## src/rtl/mem_stage_sram_if.sv

```systemverilog
// Bus bundle for the memory stage: EXE/MEM inputs, MEM/WB outputs and the
// 16-bit asynchronous SRAM pins.
interface mem_stage_sram_if;
    logic        WB_en_in;
    logic        MEM_R_EN_in;
    logic        MEM_W_EN_in;
    logic [31:0] ALU_result_in;
    logic [31:0] ST_val_in;
    logic [3:0]  Dest_in;

    logic        WB_en;
    logic        MEM_R_EN;
    logic [31:0] ALU_result;
    logic [31:0] Mem_read_value;
    logic [3:0]  Dest;
    logic        ready;

    logic [17:0] SRAM_ADDR;
    logic [15:0] SRAM_DQ_out;
    logic        SRAM_DQ_oe;
    logic [15:0] SRAM_DQ_in;
    logic        SRAM_WE_N;

    // The master side is the surrounding pipeline plus the SRAM pad.
    modport master (
        output WB_en_in, MEM_R_EN_in, MEM_W_EN_in, ALU_result_in, ST_val_in, Dest_in,
        output SRAM_DQ_in,
        input  WB_en, MEM_R_EN, ALU_result, Mem_read_value, Dest, ready,
        input  SRAM_ADDR, SRAM_DQ_out, SRAM_DQ_oe, SRAM_WE_N
    );

    modport slave (
        input  WB_en_in, MEM_R_EN_in, MEM_W_EN_in, ALU_result_in, ST_val_in, Dest_in,
        input  SRAM_DQ_in,
        output WB_en, MEM_R_EN, ALU_result, Mem_read_value, Dest, ready,
        output SRAM_ADDR, SRAM_DQ_out, SRAM_DQ_oe, SRAM_WE_N
    );
endinterface

```

## src/rtl/mem_stage_sram.sv

```systemverilog
// Pipeline memory stage: 32-bit word loads/stores split into two 16-bit
// half-accesses on an asynchronous SRAM, stalling the pipeline via ready.
module mem_stage_sram #(
    parameter logic [31:0] BASE_ADDR   = 32'd1024,
    parameter int          WAIT_CYCLES = 5
) (
    input  logic             clk,
    input  logic             rst,
    mem_stage_sram_if.slave  bus
);
    localparam int            CW   = (WAIT_CYCLES > 1) ? $clog2(WAIT_CYCLES) : 1;
    localparam logic [CW-1:0] LAST = CW'(WAIT_CYCLES - 1);

    typedef enum logic [1:0] {IDLE, LOW, HIGH, DONE} state_t;

    state_t        state, state_next;
    logic [CW-1:0] cnt, cnt_next;
    logic [31:0]   rdata;
    logic [17:0]   addr_hold;
    logic [17:0]   addr_cur;
    logic [31:0]   offset;
    logic [17:0]   addr_lo, addr_hi;
    logic          req, is_write, last, active;
    logic          unused_offset_bits;

    assign req      = bus.MEM_R_EN_in | bus.MEM_W_EN_in;
    assign is_write = bus.MEM_W_EN_in;
    assign offset   = bus.ALU_result_in - BASE_ADDR;
    assign addr_lo  = {offset[18:2], 1'b0};
    assign addr_hi  = {offset[18:2], 1'b1};
    assign last     = (cnt == LAST);
    assign active   = (state == LOW) || (state == HIGH);
    assign unused_offset_bits = ^{offset[31:19], offset[1:0]};

    always_ff @(posedge clk or posedge rst) begin
        if (rst) begin
            state <= IDLE;
            cnt   <= '0;
        end else begin
            state <= state_next;
            cnt   <= cnt_next;
        end
    end

    always_comb begin
        state_next = state;
        cnt_next   = cnt;
        case (state)
            IDLE: if (req) begin
                state_next = LOW;
                cnt_next   = '0;
            end
            LOW: if (last) begin
                state_next = HIGH;
                cnt_next   = '0;
            end else begin
                cnt_next = cnt + CW'(1);
            end
            HIGH: if (last) begin
                state_next = DONE;
                cnt_next   = '0;
            end else begin
                cnt_next = cnt + CW'(1);
            end
            DONE:    state_next = IDLE;
            default: state_next = IDLE;
        endcase
    end

    // WE_N rises on the final cycle of each phase so address and data are held past the strobe.
    always_comb begin
        addr_cur        = addr_hold;
        bus.SRAM_DQ_out = bus.ST_val_in[15:0];
        bus.SRAM_DQ_oe  = 1'b0;
        bus.SRAM_WE_N   = 1'b1;
        if (state == LOW) begin
            addr_cur = addr_lo;
        end else if (state == HIGH) begin
            addr_cur        = addr_hi;
            bus.SRAM_DQ_out = bus.ST_val_in[31:16];
        end
        if (active && is_write) begin
            bus.SRAM_DQ_oe = 1'b1;
            bus.SRAM_WE_N  = last;
        end
    end

    assign bus.SRAM_ADDR = addr_cur;

    always_ff @(posedge clk or posedge rst) begin
        if (rst) begin
            addr_hold <= '0;
            rdata     <= '0;
        end else begin
            if (active) begin
                addr_hold <= addr_cur;
            end
            if (!is_write && last && state == LOW) begin
                rdata[15:0] <= bus.SRAM_DQ_in;
            end
            if (!is_write && last && state == HIGH) begin
                rdata[31:16] <= bus.SRAM_DQ_in;
            end
        end
    end

    assign bus.ready          = !(req && state != DONE);
    assign bus.WB_en          = bus.WB_en_in & bus.ready;
    assign bus.MEM_R_EN       = bus.MEM_R_EN_in;
    assign bus.ALU_result     = bus.ALU_result_in;
    assign bus.Dest           = bus.Dest_in;
    assign bus.Mem_read_value = rdata;
endmodule

```

## src/flat_wrapper.sv

```systemverilog
// flat-port wrapper written by rule: the top's interface ports become plain ports
module mem_stage_sram_flat 
#(
    parameter logic [31:0] BASE_ADDR   = 32'd1024,
    parameter int          WAIT_CYCLES = 5
)
  (clk, rst, bus_WB_en_in, bus_MEM_R_EN_in, bus_MEM_W_EN_in, bus_ALU_result_in, bus_ST_val_in, bus_Dest_in, bus_SRAM_DQ_in, bus_WB_en, bus_MEM_R_EN, bus_ALU_result, bus_Mem_read_value, bus_Dest, bus_ready, bus_SRAM_ADDR, bus_SRAM_DQ_out, bus_SRAM_DQ_oe, bus_SRAM_WE_N);
  mem_stage_sram_if bus_i ();
  input  logic clk;
  input  logic rst;
  input wire logic [$bits(bus_i.WB_en_in)-1:0] bus_WB_en_in;
  input wire logic [$bits(bus_i.MEM_R_EN_in)-1:0] bus_MEM_R_EN_in;
  input wire logic [$bits(bus_i.MEM_W_EN_in)-1:0] bus_MEM_W_EN_in;
  input wire logic [$bits(bus_i.ALU_result_in)-1:0] bus_ALU_result_in;
  input wire logic [$bits(bus_i.ST_val_in)-1:0] bus_ST_val_in;
  input wire logic [$bits(bus_i.Dest_in)-1:0] bus_Dest_in;
  input wire logic [$bits(bus_i.SRAM_DQ_in)-1:0] bus_SRAM_DQ_in;
  output wire logic [$bits(bus_i.WB_en)-1:0] bus_WB_en;
  output wire logic [$bits(bus_i.MEM_R_EN)-1:0] bus_MEM_R_EN;
  output wire logic [$bits(bus_i.ALU_result)-1:0] bus_ALU_result;
  output wire logic [$bits(bus_i.Mem_read_value)-1:0] bus_Mem_read_value;
  output wire logic [$bits(bus_i.Dest)-1:0] bus_Dest;
  output wire logic [$bits(bus_i.ready)-1:0] bus_ready;
  output wire logic [$bits(bus_i.SRAM_ADDR)-1:0] bus_SRAM_ADDR;
  output wire logic [$bits(bus_i.SRAM_DQ_out)-1:0] bus_SRAM_DQ_out;
  output wire logic [$bits(bus_i.SRAM_DQ_oe)-1:0] bus_SRAM_DQ_oe;
  output wire logic [$bits(bus_i.SRAM_WE_N)-1:0] bus_SRAM_WE_N;
  assign bus_i.WB_en_in = bus_WB_en_in;
  assign bus_i.MEM_R_EN_in = bus_MEM_R_EN_in;
  assign bus_i.MEM_W_EN_in = bus_MEM_W_EN_in;
  assign bus_i.ALU_result_in = bus_ALU_result_in;
  assign bus_i.ST_val_in = bus_ST_val_in;
  assign bus_i.Dest_in = bus_Dest_in;
  assign bus_i.SRAM_DQ_in = bus_SRAM_DQ_in;
  assign bus_WB_en = bus_i.WB_en;
  assign bus_MEM_R_EN = bus_i.MEM_R_EN;
  assign bus_ALU_result = bus_i.ALU_result;
  assign bus_Mem_read_value = bus_i.Mem_read_value;
  assign bus_Dest = bus_i.Dest;
  assign bus_ready = bus_i.ready;
  assign bus_SRAM_ADDR = bus_i.SRAM_ADDR;
  assign bus_SRAM_DQ_out = bus_i.SRAM_DQ_out;
  assign bus_SRAM_DQ_oe = bus_i.SRAM_DQ_oe;
  assign bus_SRAM_WE_N = bus_i.SRAM_WE_N;
  mem_stage_sram #(.BASE_ADDR(BASE_ADDR), .WAIT_CYCLES(WAIT_CYCLES)) u_core (.clk(clk), .rst(rst), .bus(bus_i));
endmodule
```

## config.mk

```make
export PLATFORM = ihp-sg13g2
export DESIGN_NAME = mem_stage_sram_flat
export DESIGN_NICKNAME = d
export VERILOG_FILES = /design/src/rtl/mem_stage_sram_if.sv /design/src/rtl/mem_stage_sram.sv /design/src/flat_wrapper.sv
export SDC_FILE = /design/constraint.sdc
export NUM_CORES = 1
export LEC_CHECK = 0
export ABC_CLOCK_PERIOD_IN_PS = 1600
export BUFFER_PORTS_ARGS = -buffer_cell sg13g2_buf_4
export CORE_ASPECT_RATIO = 0.7
export CORE_MARGIN = 20
export CORE_UTILIZATION = 25
export DETAILED_ROUTE_END_ITERATION = 8
export PLACE_DENSITY_LB_ADDON = 0.1
export SETUP_SLACK_MARGIN = 0.15
export SYNTH_ARGS = -nofsm -noshare
export SYNTH_HDL_FRONTEND = slang
export SYNTH_SLANG_ARGS = --single-unit
```

## constraint.sdc

```tcl
create_clock -name clk -period 1.6 [get_ports clk]
set_input_delay 0.08 -clock clk [delete_from_list [all_inputs] [get_ports clk]]
set_output_delay 0.08 -clock clk [all_outputs]
set_load 0.01 [all_outputs]
```

## ihp-sg13g2_excerpts/config.mk

```make
# From ihp-sg13g2/config.mk (excerpt)
# The design's config.mk overrides what is set with ?=.
export DONT_USE_CELLS += \
sg13g2_lgcp_1 \
sg13g2_sighold \
sg13g2_slgcp_1 \
sg13g2_dfrbp_2
export CORE_MARGIN ?= 17.5
export PLACE_DENSITY ?= 0.65
export MIN_ROUTING_LAYER    ?= Metal2
export MAX_ROUTING_LAYER    ?= Metal5
```

## ihp-sg13g2_excerpts/tech.lef

```lef
# From ihp-sg13g2/lef/sg13g2_tech.lef (excerpt)
LAYER Metal1
  TYPE ROUTING ;
  DIRECTION HORIZONTAL ;
  PITCH 0.42 ;
  WIDTH 0.16 ;
END Metal1
LAYER Metal2
  TYPE ROUTING ;
  DIRECTION VERTICAL ;
  PITCH 0.48 ;
  WIDTH 0.20 ;
END Metal2
LAYER Metal3
  TYPE ROUTING ;
  DIRECTION HORIZONTAL ;
  PITCH 0.42 ;
  WIDTH 0.20 ;
END Metal3
LAYER Metal4
  TYPE ROUTING ;
  DIRECTION VERTICAL ;
  PITCH 0.48 ;
  WIDTH 0.20 ;
END Metal4
LAYER Metal5
  TYPE ROUTING ;
  DIRECTION HORIZONTAL ;
  PITCH 0.42 ;
  WIDTH 0.20 ;
END Metal5
# From ihp-sg13g2/lef/sg13g2_stdcell.lef (excerpt)
SITE CoreSite
  CLASS CORE ;
  SIZE 0.48 BY 3.78 ;
END CoreSite
```

## ihp-sg13g2_excerpts/setRC.tcl

```tcl
# From ihp-sg13g2/setRC.tcl (excerpt)
# Resistance in kohm and capacitance in pF, per um of wire. Final timing uses extracted values instead.
set_layer_rc -layer Metal2 -resistance 2.53519E-03 -capacitance 1.69121E-04
set_layer_rc -layer Metal3 -resistance 1.54329E-03 -capacitance 1.82832E-04
set_layer_rc -layer Metal4 -resistance 6.31424E-04 -capacitance 1.66454E-04
set_layer_rc -layer Metal5 -resistance 6.84051E-04 -capacitance 8.57431E-05
set_wire_rc -signal -resistance 2.07259E-03 -capacitance 1.73072E-04
set_wire_rc -clock -resistance 2.48603E-03 -capacitance 1.44812E-04
```

## ihp-sg13g2_excerpts/cells.lib

```liberty
/* Excerpt of the cell library that the flow read, with its values unchanged. It holds, for a
   selection of cell families, the type with the most total area after synthesis. It also covers
   part of the worst setup path after synthesis. Delay tables are given for some arcs of that path,
   cut to the rows and columns near its slews and loads. Of an arc's conditions, only those that set
   its delay on the path are kept. The other tables are samples, cut to their first index points.
   Other cells, attributes and tables are omitted. */
/* ihp-sg13g2/lib/sg13g2_stdcell_typ_1p20V_25C.lib */
library (sg13g2_stdcell_typ_1p20V_25C) {
  delay_model : table_lookup;
  capacitive_load_unit (1,pf);
  leakage_power_unit : "1pW";
  time_unit : "1ns";
  voltage_unit : "1V";
  nom_temperature : 25;
  nom_voltage : 1.2;
  operating_conditions (sg13g2_stdcell_typ_1p20V_25C) {
    process : 1;
    temperature : 25;
    voltage : 1.2;
  }
  lu_table_template (TIMING_DELAY_7x7ds1) {
    variable_1 : input_net_transition;
    variable_2 : total_output_net_capacitance;
  }
  power_lut_template (passive_POWER_7x1ds1) {
    variable_1 : input_transition_time;
  }
  cell (sg13g2_a21oi_1) {
    area : 9.072;
    cell_leakage_power : 114.477;
    pin (Y) {
      direction : "output";
      function : "!((A1*A2)+B1)";
      max_capacitance : 0.3;
    }
    pin (A1) {
      direction : "input";
      capacitance : 0.00301392;
      rise_capacitance : 0.00298592;
      fall_capacitance : 0.00304192;
    }
    pin (A2) {
      direction : "input";
      capacitance : 0.00304949;
      rise_capacitance : 0.00309582;
      fall_capacitance : 0.00300316;
    }
    pin (B1) {
      direction : "input";
      capacitance : 0.00287829;
      rise_capacitance : 0.0029488;
      fall_capacitance : 0.00280779;
    }
  }
  cell (sg13g2_buf_1) {
    area : 7.2576;
    cell_leakage_power : 110.317;
    pin (X) {
      direction : "output";
      function : "A";
      max_capacitance : 0.3;
    }
    pin (A) {
      direction : "input";
      capacitance : 0.00226339;
      rise_capacitance : 0.00229273;
      fall_capacitance : 0.00223405;
    }
  }
  cell (sg13g2_buf_16) {
    area : 45.36;
    pin (X) {
      direction : "output";
      function : "A";
      max_capacitance : 4.8;
      timing () {
        related_pin : "A";
        timing_sense : positive_unate;
        timing_type : combinational;
        cell_fall (TIMING_DELAY_7x7ds1) {
          index_1 ("0.0186, 0.0966");
          index_2 ("0.001, 0.3744");
          values ( \
            "0.0631229, 0.12956", \
            "0.100157, 0.167888" \
          );
        }
      }
    }
    pin (A) {
      direction : "input";
      capacitance : 0.0170499;
      rise_capacitance : 0.0173358;
      fall_capacitance : 0.016764;
    }
  }
  cell (sg13g2_dfrbpq_1) {
    area : 48.9888;
    cell_leakage_power : 510.516;
    pin (Q) {
      direction : "output";
      function : "IQ";
      max_capacitance : 0.3;
      timing () {
        related_pin : "CLK";
        timing_sense : non_unate;
        timing_type : rising_edge;
        cell_fall (TIMING_DELAY_7x7ds1) {
          index_1 ("0.0186, 0.0966");
          index_2 ("0.0234, 0.039");
          values ( \
            "0.209118, 0.243731", \
            "0.246853, 0.281603" \
          );
        }
      }
    }
    pin (CLK) {
      direction : "input";
      capacitance : 0.00276968;
      rise_capacitance : 0.00296935;
      fall_capacitance : 0.00253673;
      internal_power () {
        rise_power (passive_POWER_7x1ds1) {
          index_1 ("0.0186, 0.0966");
          values ( \
            "0.0110468, 0.0106605" \
          );
        }
      }
    }
    pin (D) {
      direction : "input";
      capacitance : 0.00141962;
      rise_capacitance : 0.00140953;
      fall_capacitance : 0.00142972;
    }
    pin (RESET_B) {
      direction : "input";
      capacitance : 0.00508666;
      rise_capacitance : 0.00509659;
      fall_capacitance : 0.00507838;
    }
    ff (IQ,IQN) {
      clear : "RESET_B'";
      clocked_on : "CLK";
      next_state : "D";
    }
  }
  cell (sg13g2_mux2_1) {
    area : 18.144;
    cell_leakage_power : 246.339;
    pin (X) {
      direction : "output";
      function : "(!S*A0)+(S*A1)";
      max_capacitance : 0.3;
      timing () {
        related_pin : "S";
        timing_sense : negative_unate;
        timing_type : combinational;
        when : "(A0 * !A1)";
        cell_rise (TIMING_DELAY_7x7ds1) {
          index_1 ("0.0186, 0.0966");
          index_2 ("0.001, 0.0234, 0.039");
          values ( \
            "0.115562, 0.184804, 0.228487", \
            "0.148863, 0.218209, 0.261906" \
          );
        }
      }
    }
    pin (A0) {
      direction : "input";
      capacitance : 0.00278055;
      rise_capacitance : 0.00282301;
      fall_capacitance : 0.00273808;
    }
    pin (A1) {
      direction : "input";
      capacitance : 0.00288461;
      rise_capacitance : 0.0029269;
      fall_capacitance : 0.00284232;
    }
    pin (S) {
      direction : "input";
      capacitance : 0.00505031;
      rise_capacitance : 0.00509659;
      fall_capacitance : 0.00500403;
    }
  }
  cell (sg13g2_nand3b_1) {
    area : 12.7008;
    pin (Y) {
      direction : "output";
      function : "!(!A_N*B*C)";
      max_capacitance : 0.3;
      timing () {
        related_pin : "A_N";
        timing_sense : positive_unate;
        timing_type : combinational;
        cell_fall (TIMING_DELAY_7x7ds1) {
          index_1 ("0.0186, 0.0966");
          index_2 ("0.001, 0.0234");
          values ( \
            "0.0761481, 0.214057", \
            "0.107709, 0.245637" \
          );
        }
      }
    }
    pin (A_N) {
      direction : "input";
      capacitance : 0.00222256;
      rise_capacitance : 0.00225252;
      fall_capacitance : 0.00219259;
    }
    pin (B) {
      direction : "input";
      capacitance : 0.00297309;
      rise_capacitance : 0.00307879;
      fall_capacitance : 0.00286738;
    }
    pin (C) {
      direction : "input";
      capacitance : 0.00298984;
      rise_capacitance : 0.00311115;
      fall_capacitance : 0.00286853;
    }
  }
}
```

# The excerpt's cells in the synthesized netlist
# lib_cell n area_um2
set synth_cells_by_type {}
lappend synth_cells_by_type {dfrbpq_1 55 2694.4}
lappend synth_cells_by_type {mux2_1 58 1052.4}
lappend synth_cells_by_type {buf_1 41 297.6}
lappend synth_cells_by_type {a21oi_1 24 217.7}
lappend synth_cells_by_type {buf_16 1 45.4}
lappend synth_cells_by_type {nand3b_1 3 38.1}
lappend synth_cells_by_type {{types not in the excerpt (24)} 77 860.0}
lappend synth_cells_by_type {{all cells} 259 5205.5}

# Slew, load and delay along the worst setup path after synthesis
# Ideal clock, no wire load.
dict set report synth_path_start {
  path_type {flip-flop to flip-flop}
  launch_clk_at_ns 0.0000
}
# lib_cell arc edges input_slew_ns load_pF cell_delay_ns out_arrival_ns
set synth_arcs {}
lappend synth_arcs {dfrbpq_1 {CLK to Q} {rise to fall} 0.0000 0.0243 0.2021 0.2021}
lappend synth_arcs {nand3b_1 {A_N to Y} {fall to fall} 0.0814 0.0036 0.1172 0.3193}
lappend synth_arcs {buf_4 {A to X} {fall to fall} 0.0594 0.0218 0.0966 0.4159}
lappend synth_arcs {or3_1 {B to X} {fall to fall} 0.0328 0.0084 0.1581 0.5740}
lappend synth_arcs {buf_8 {A to X} {fall to fall} 0.0506 0.0467 0.0945 0.6685}
lappend synth_arcs {buf_16 {A to X} {fall to fall} 0.0338 0.0500 0.0791 0.7476}
lappend synth_arcs {mux2_1 {S to X} {fall to rise} 0.0258 0.0014 0.1199 0.8675}
dict set report synth_capture {
  arrival_ns 0.8675
  required_time_ns 1.4818
  setup_slack_ns 0.6143
}

==> metrics.md <==
| Metric | Value |
|---|---|
| Fmax | `around 0.76 GHz` |
| Share of layout cells above drive strength 1 | `44.99%` |
| P per Cell Area | `slightly below 700 mW/mm2` |
| DP Worst Slack | `0.2733 ns` |
| Measured slew at the worst slew-check pin | `~0.27 ns` |
| CTS Hold Bufs | `0` |
| First-pass GRT wire length | `19.39 mm` |
| Vias in the first global route | `between 2000 and 3000` |
| Outcome | `completed` |
| MaxCap Viol Count | `0` |
| Share of the synthesized area in the top cell type | `51.76%` |
| Gr ovfl total | `0` |
| # IOs | `a little under 200` |
| Drt drc | `0` |
| Final net count | `between 400 and 500` |
| Hold crit path type | `primary input to flip-flop` |
| Seq/Total Area, Yosys | `~52%` |
| Clock Tree Buf Depth | `2` |
| Port Buffer Count | `between 150 and 200` |
| Critical Path RT | `about 1.7 ns` |
| Die X | `about 210 um` |
| Worst-Skew Late Latency | `0.18 ns` |
| Synth top area cells | `dfrbpq_1, mux2_1, buf_1` |
| Worst setup SP type | `flip-flop` |
| Yosys cell types | `30` |
| Hold_ws | `about 0.084 ns` |
| Area Overhead vs Synth | `43.92%` |
| WL/cell | `~32 um` |
| Leak | `roughly 0.85 uW` |
| RSZ-0062 raised after global routing | `false` |
| CTS clk-pin slew, worst paths | `0.03 ns` |
| H-tree levels | `3` |
| PostCTS Resize Cnt | `0` |
| Final Hold Viols | `0` |
| Root Buffer | `buf_8` |
| CP max stage delay | `about 0.31 ns` |
| Multiplexer share of the synthesized area | `22.90%` |
| Synth Instances | `around 260` |
| Chip Height | `approximately 160 um` |
| Starting Density | `roughly a quarter` |
| Post-synth top flop | `dfrbpq_1` |
| Num CTS Buffers | `9` |
| DR pass1 iterations | `4` |
| Critical path type | `flip-flop to flip-flop` |
| Mapped Avg Cell Area | `roughly 20 um2` |
| DR vias | `2258` |
| N_taps | `0` |
| Area of the multi-input gates | `0.002005 mm2` |
| Total track usage | `under 10%` |
| Worst path arrival time | `between 1 and 1.5 ns` |
| Clock skew | `0.003865 ns` |
| Vias per cell | `around 5.5` |
| Die area | `around 0.034 mm2` |
| Largest family of logic cells by synthesized area | `multiplexers` |
| PnR worst setup slack | `0.2909 ns` |
| Critical path endpoint category | `flip-flop` |
| CTS tree | `done` |
| Count leader, synth | `mux2_1` |
| Max-slew violations | `0` |
| Reg area | `between 0.002 and 0.003 mm2` |
| Worst slew margin relative to its limit | `between 80% and 90%` |
| Routability Congestion | `0.5343` |
| Synthesized Nets | `348` |
| Post-synthesis simple-gate area fraction | `under 10%` |
| Fin crit share | `81.82%` |
| Yosys warns | `1` |
| Worst path cell trace | `inv_4 -> nand3b_1 -> or3_1 -> buf_1 -> mux2_2` |
| CP max stage cell | `or3_1` |
| Largest net degree at the start of global routing | `9` |
| Hpwl dp | `between 10 and 15 mm` |
| Top cells by count, synth | `mux2_1, dfrbpq_1, buf_1` |
| Post-synthesis xor/xnor area fraction | `under 10%` |
| DRT iter0 DRCs | `50` |
| Setup Fix Bufs, Post-CTS | `2` |
| Delay-heaviest family, CP | `simple AND/OR/NAND/NOR gates` |
| Final setup fails | `0` |
| Core Area | `slightly above 0.02 mm2` |
| Final min period | `1.309 ns` |
| Synthesized area | `around 0.0052 mm2` |
| Number of routed nets with antenna violations | `0` |
| Setup_tns | `0 ns` |
| Leading area contributor after synthesis | `dfrbpq_1` |
| Filler Cell Count | `approximately 1300` |
| Max VDD drop | `~11 mV` |
| # rows | `31` |
| N_diodes | `0` |
| # clock sinks | `55` |
| Max FO, Critical Path | `8` |
| Yosys reg bits | `55` |
| Compound-Gate Fraction of Synth Area | `slightly below 6%` |
| Routed wire length | `around 13 mm` |
| Buf+Inv Stages, Crit Path | `2` |
| Pins over their fanout limit | `0` |
| Initial antenna violation count | `0` |
## per-layer routing
| metal | routed length (um) | GRT usage (%) |
|---|---|---|
| Metal2 | 7322 | 12.86 |
| Metal3 | 5691 | 8.364 |
| Metal4 | 47 | 0.06514 |
| Metal5 | 0 | 0 |
## stage by stage
stage / cells / utilization (%) / power (uW) / area [um2]
after floorplan: 259 / - / 3487 / 5206
after global routing: 409 / 37.20 / 5345 / 7492
after CTS: 409 / 37.20 / 5155 / 7492
final: 409 / 37.20 / 5062 / 7492
after global placement: 395 / 35.97 / 4360 / 7243
after detailed placement: 397 / 36.04 / 4364 / 7258
## sequential cells by signal, indices dropped and copies added, names as in the netlist
name,flops
u_core.cnt,3
u_core.addr_hold,18
u_core.state,2
u_core.bus.Mem_read_value,32
## area by class of cell
cell class,instances,area share [%]
Sequential cell,55,35.97
Timing Repair Buffer,192,34.08
Multi-Input combinational cell,149,26.76
Clock buffer,9,2.834
Inverter,3,0.2906
Clock inverter,1,0.07266
## kinds of logic (layout without fill, tap and decap cells)
kind of cell / after synthesis / after routing
compound gates: 33 / 33
xor+xnor: 8 / 8
mux: 65 / 65
flops: 55 / 55
buf+inv: 55 / 205
simple gates: 43 / 43
## layout by cell type, fill, tap and decap left out
master    count
buf_4       158
mux2_1       58
dfrbpq_1     55
buf_1        27
a21oi_1      24
nor2_1       12
nand2_1      11
buf_8         9
mux2_2        7
buf_2         7
o21ai_1       6
xor2_1        5
nand3b_1      3
nor2b_1       3
inv_1         3
nor3_1        3
xnor2_1       3
and2_1        3
or3_1         2
nand2b_1      1
inv_4         1
nand2b_2      1
or2_1         1
nand3_1       1
nor4_1        1
a21o_1        1
nor4_2        1
a22oi_1       1
a221oi_1      1
## worst paths after layout
path,endpoint,from,slack [ns],cells past startpoint
worst min register to register,u_core.addr_hold[0]$_DFFE_PP0P_,u_core.addr_hold[0]$_DFFE_PP0P_,0.30,2
min in group asynchronous,u_core.bus.Mem_read_value[10]$_DFFE_PP0P_,rst,0.30,2
worst max register to register,u_core.bus.Mem_read_value[12]$_DFFE_PP0P_,u_core.cnt[1]$_DFFE_PP0P_,0.29,5
worst max-delay path,u_core.bus.Mem_read_value[12]$_DFFE_PP0P_,u_core.cnt[1]$_DFFE_PP0P_,0.29,5
max in group asynchronous,u_core.bus.Mem_read_value[24]$_DFFE_PP0P_,rst,0.79,5
worst min-delay path,u_core.addr_hold[9]$_DFFE_PP0P_,bus_ALU_result_in[10],0.08,2
## power breakdown
group | internal [uW] | total [uW] | switching [uW]
combinational | 1010 | 1670 | 658
sequential | 2490 | 2650 | 157
clock | 416 | 748 | 331
## worst reg2reg max path: stages (launching register included)
cell,delay [ns]
dfrbpq_1,0.22
inv_4,0.04
nand3b_1,0.17
or3_1,0.31
buf_1,0.25
mux2_2,0.20
(Power assumes the default switching activity.)
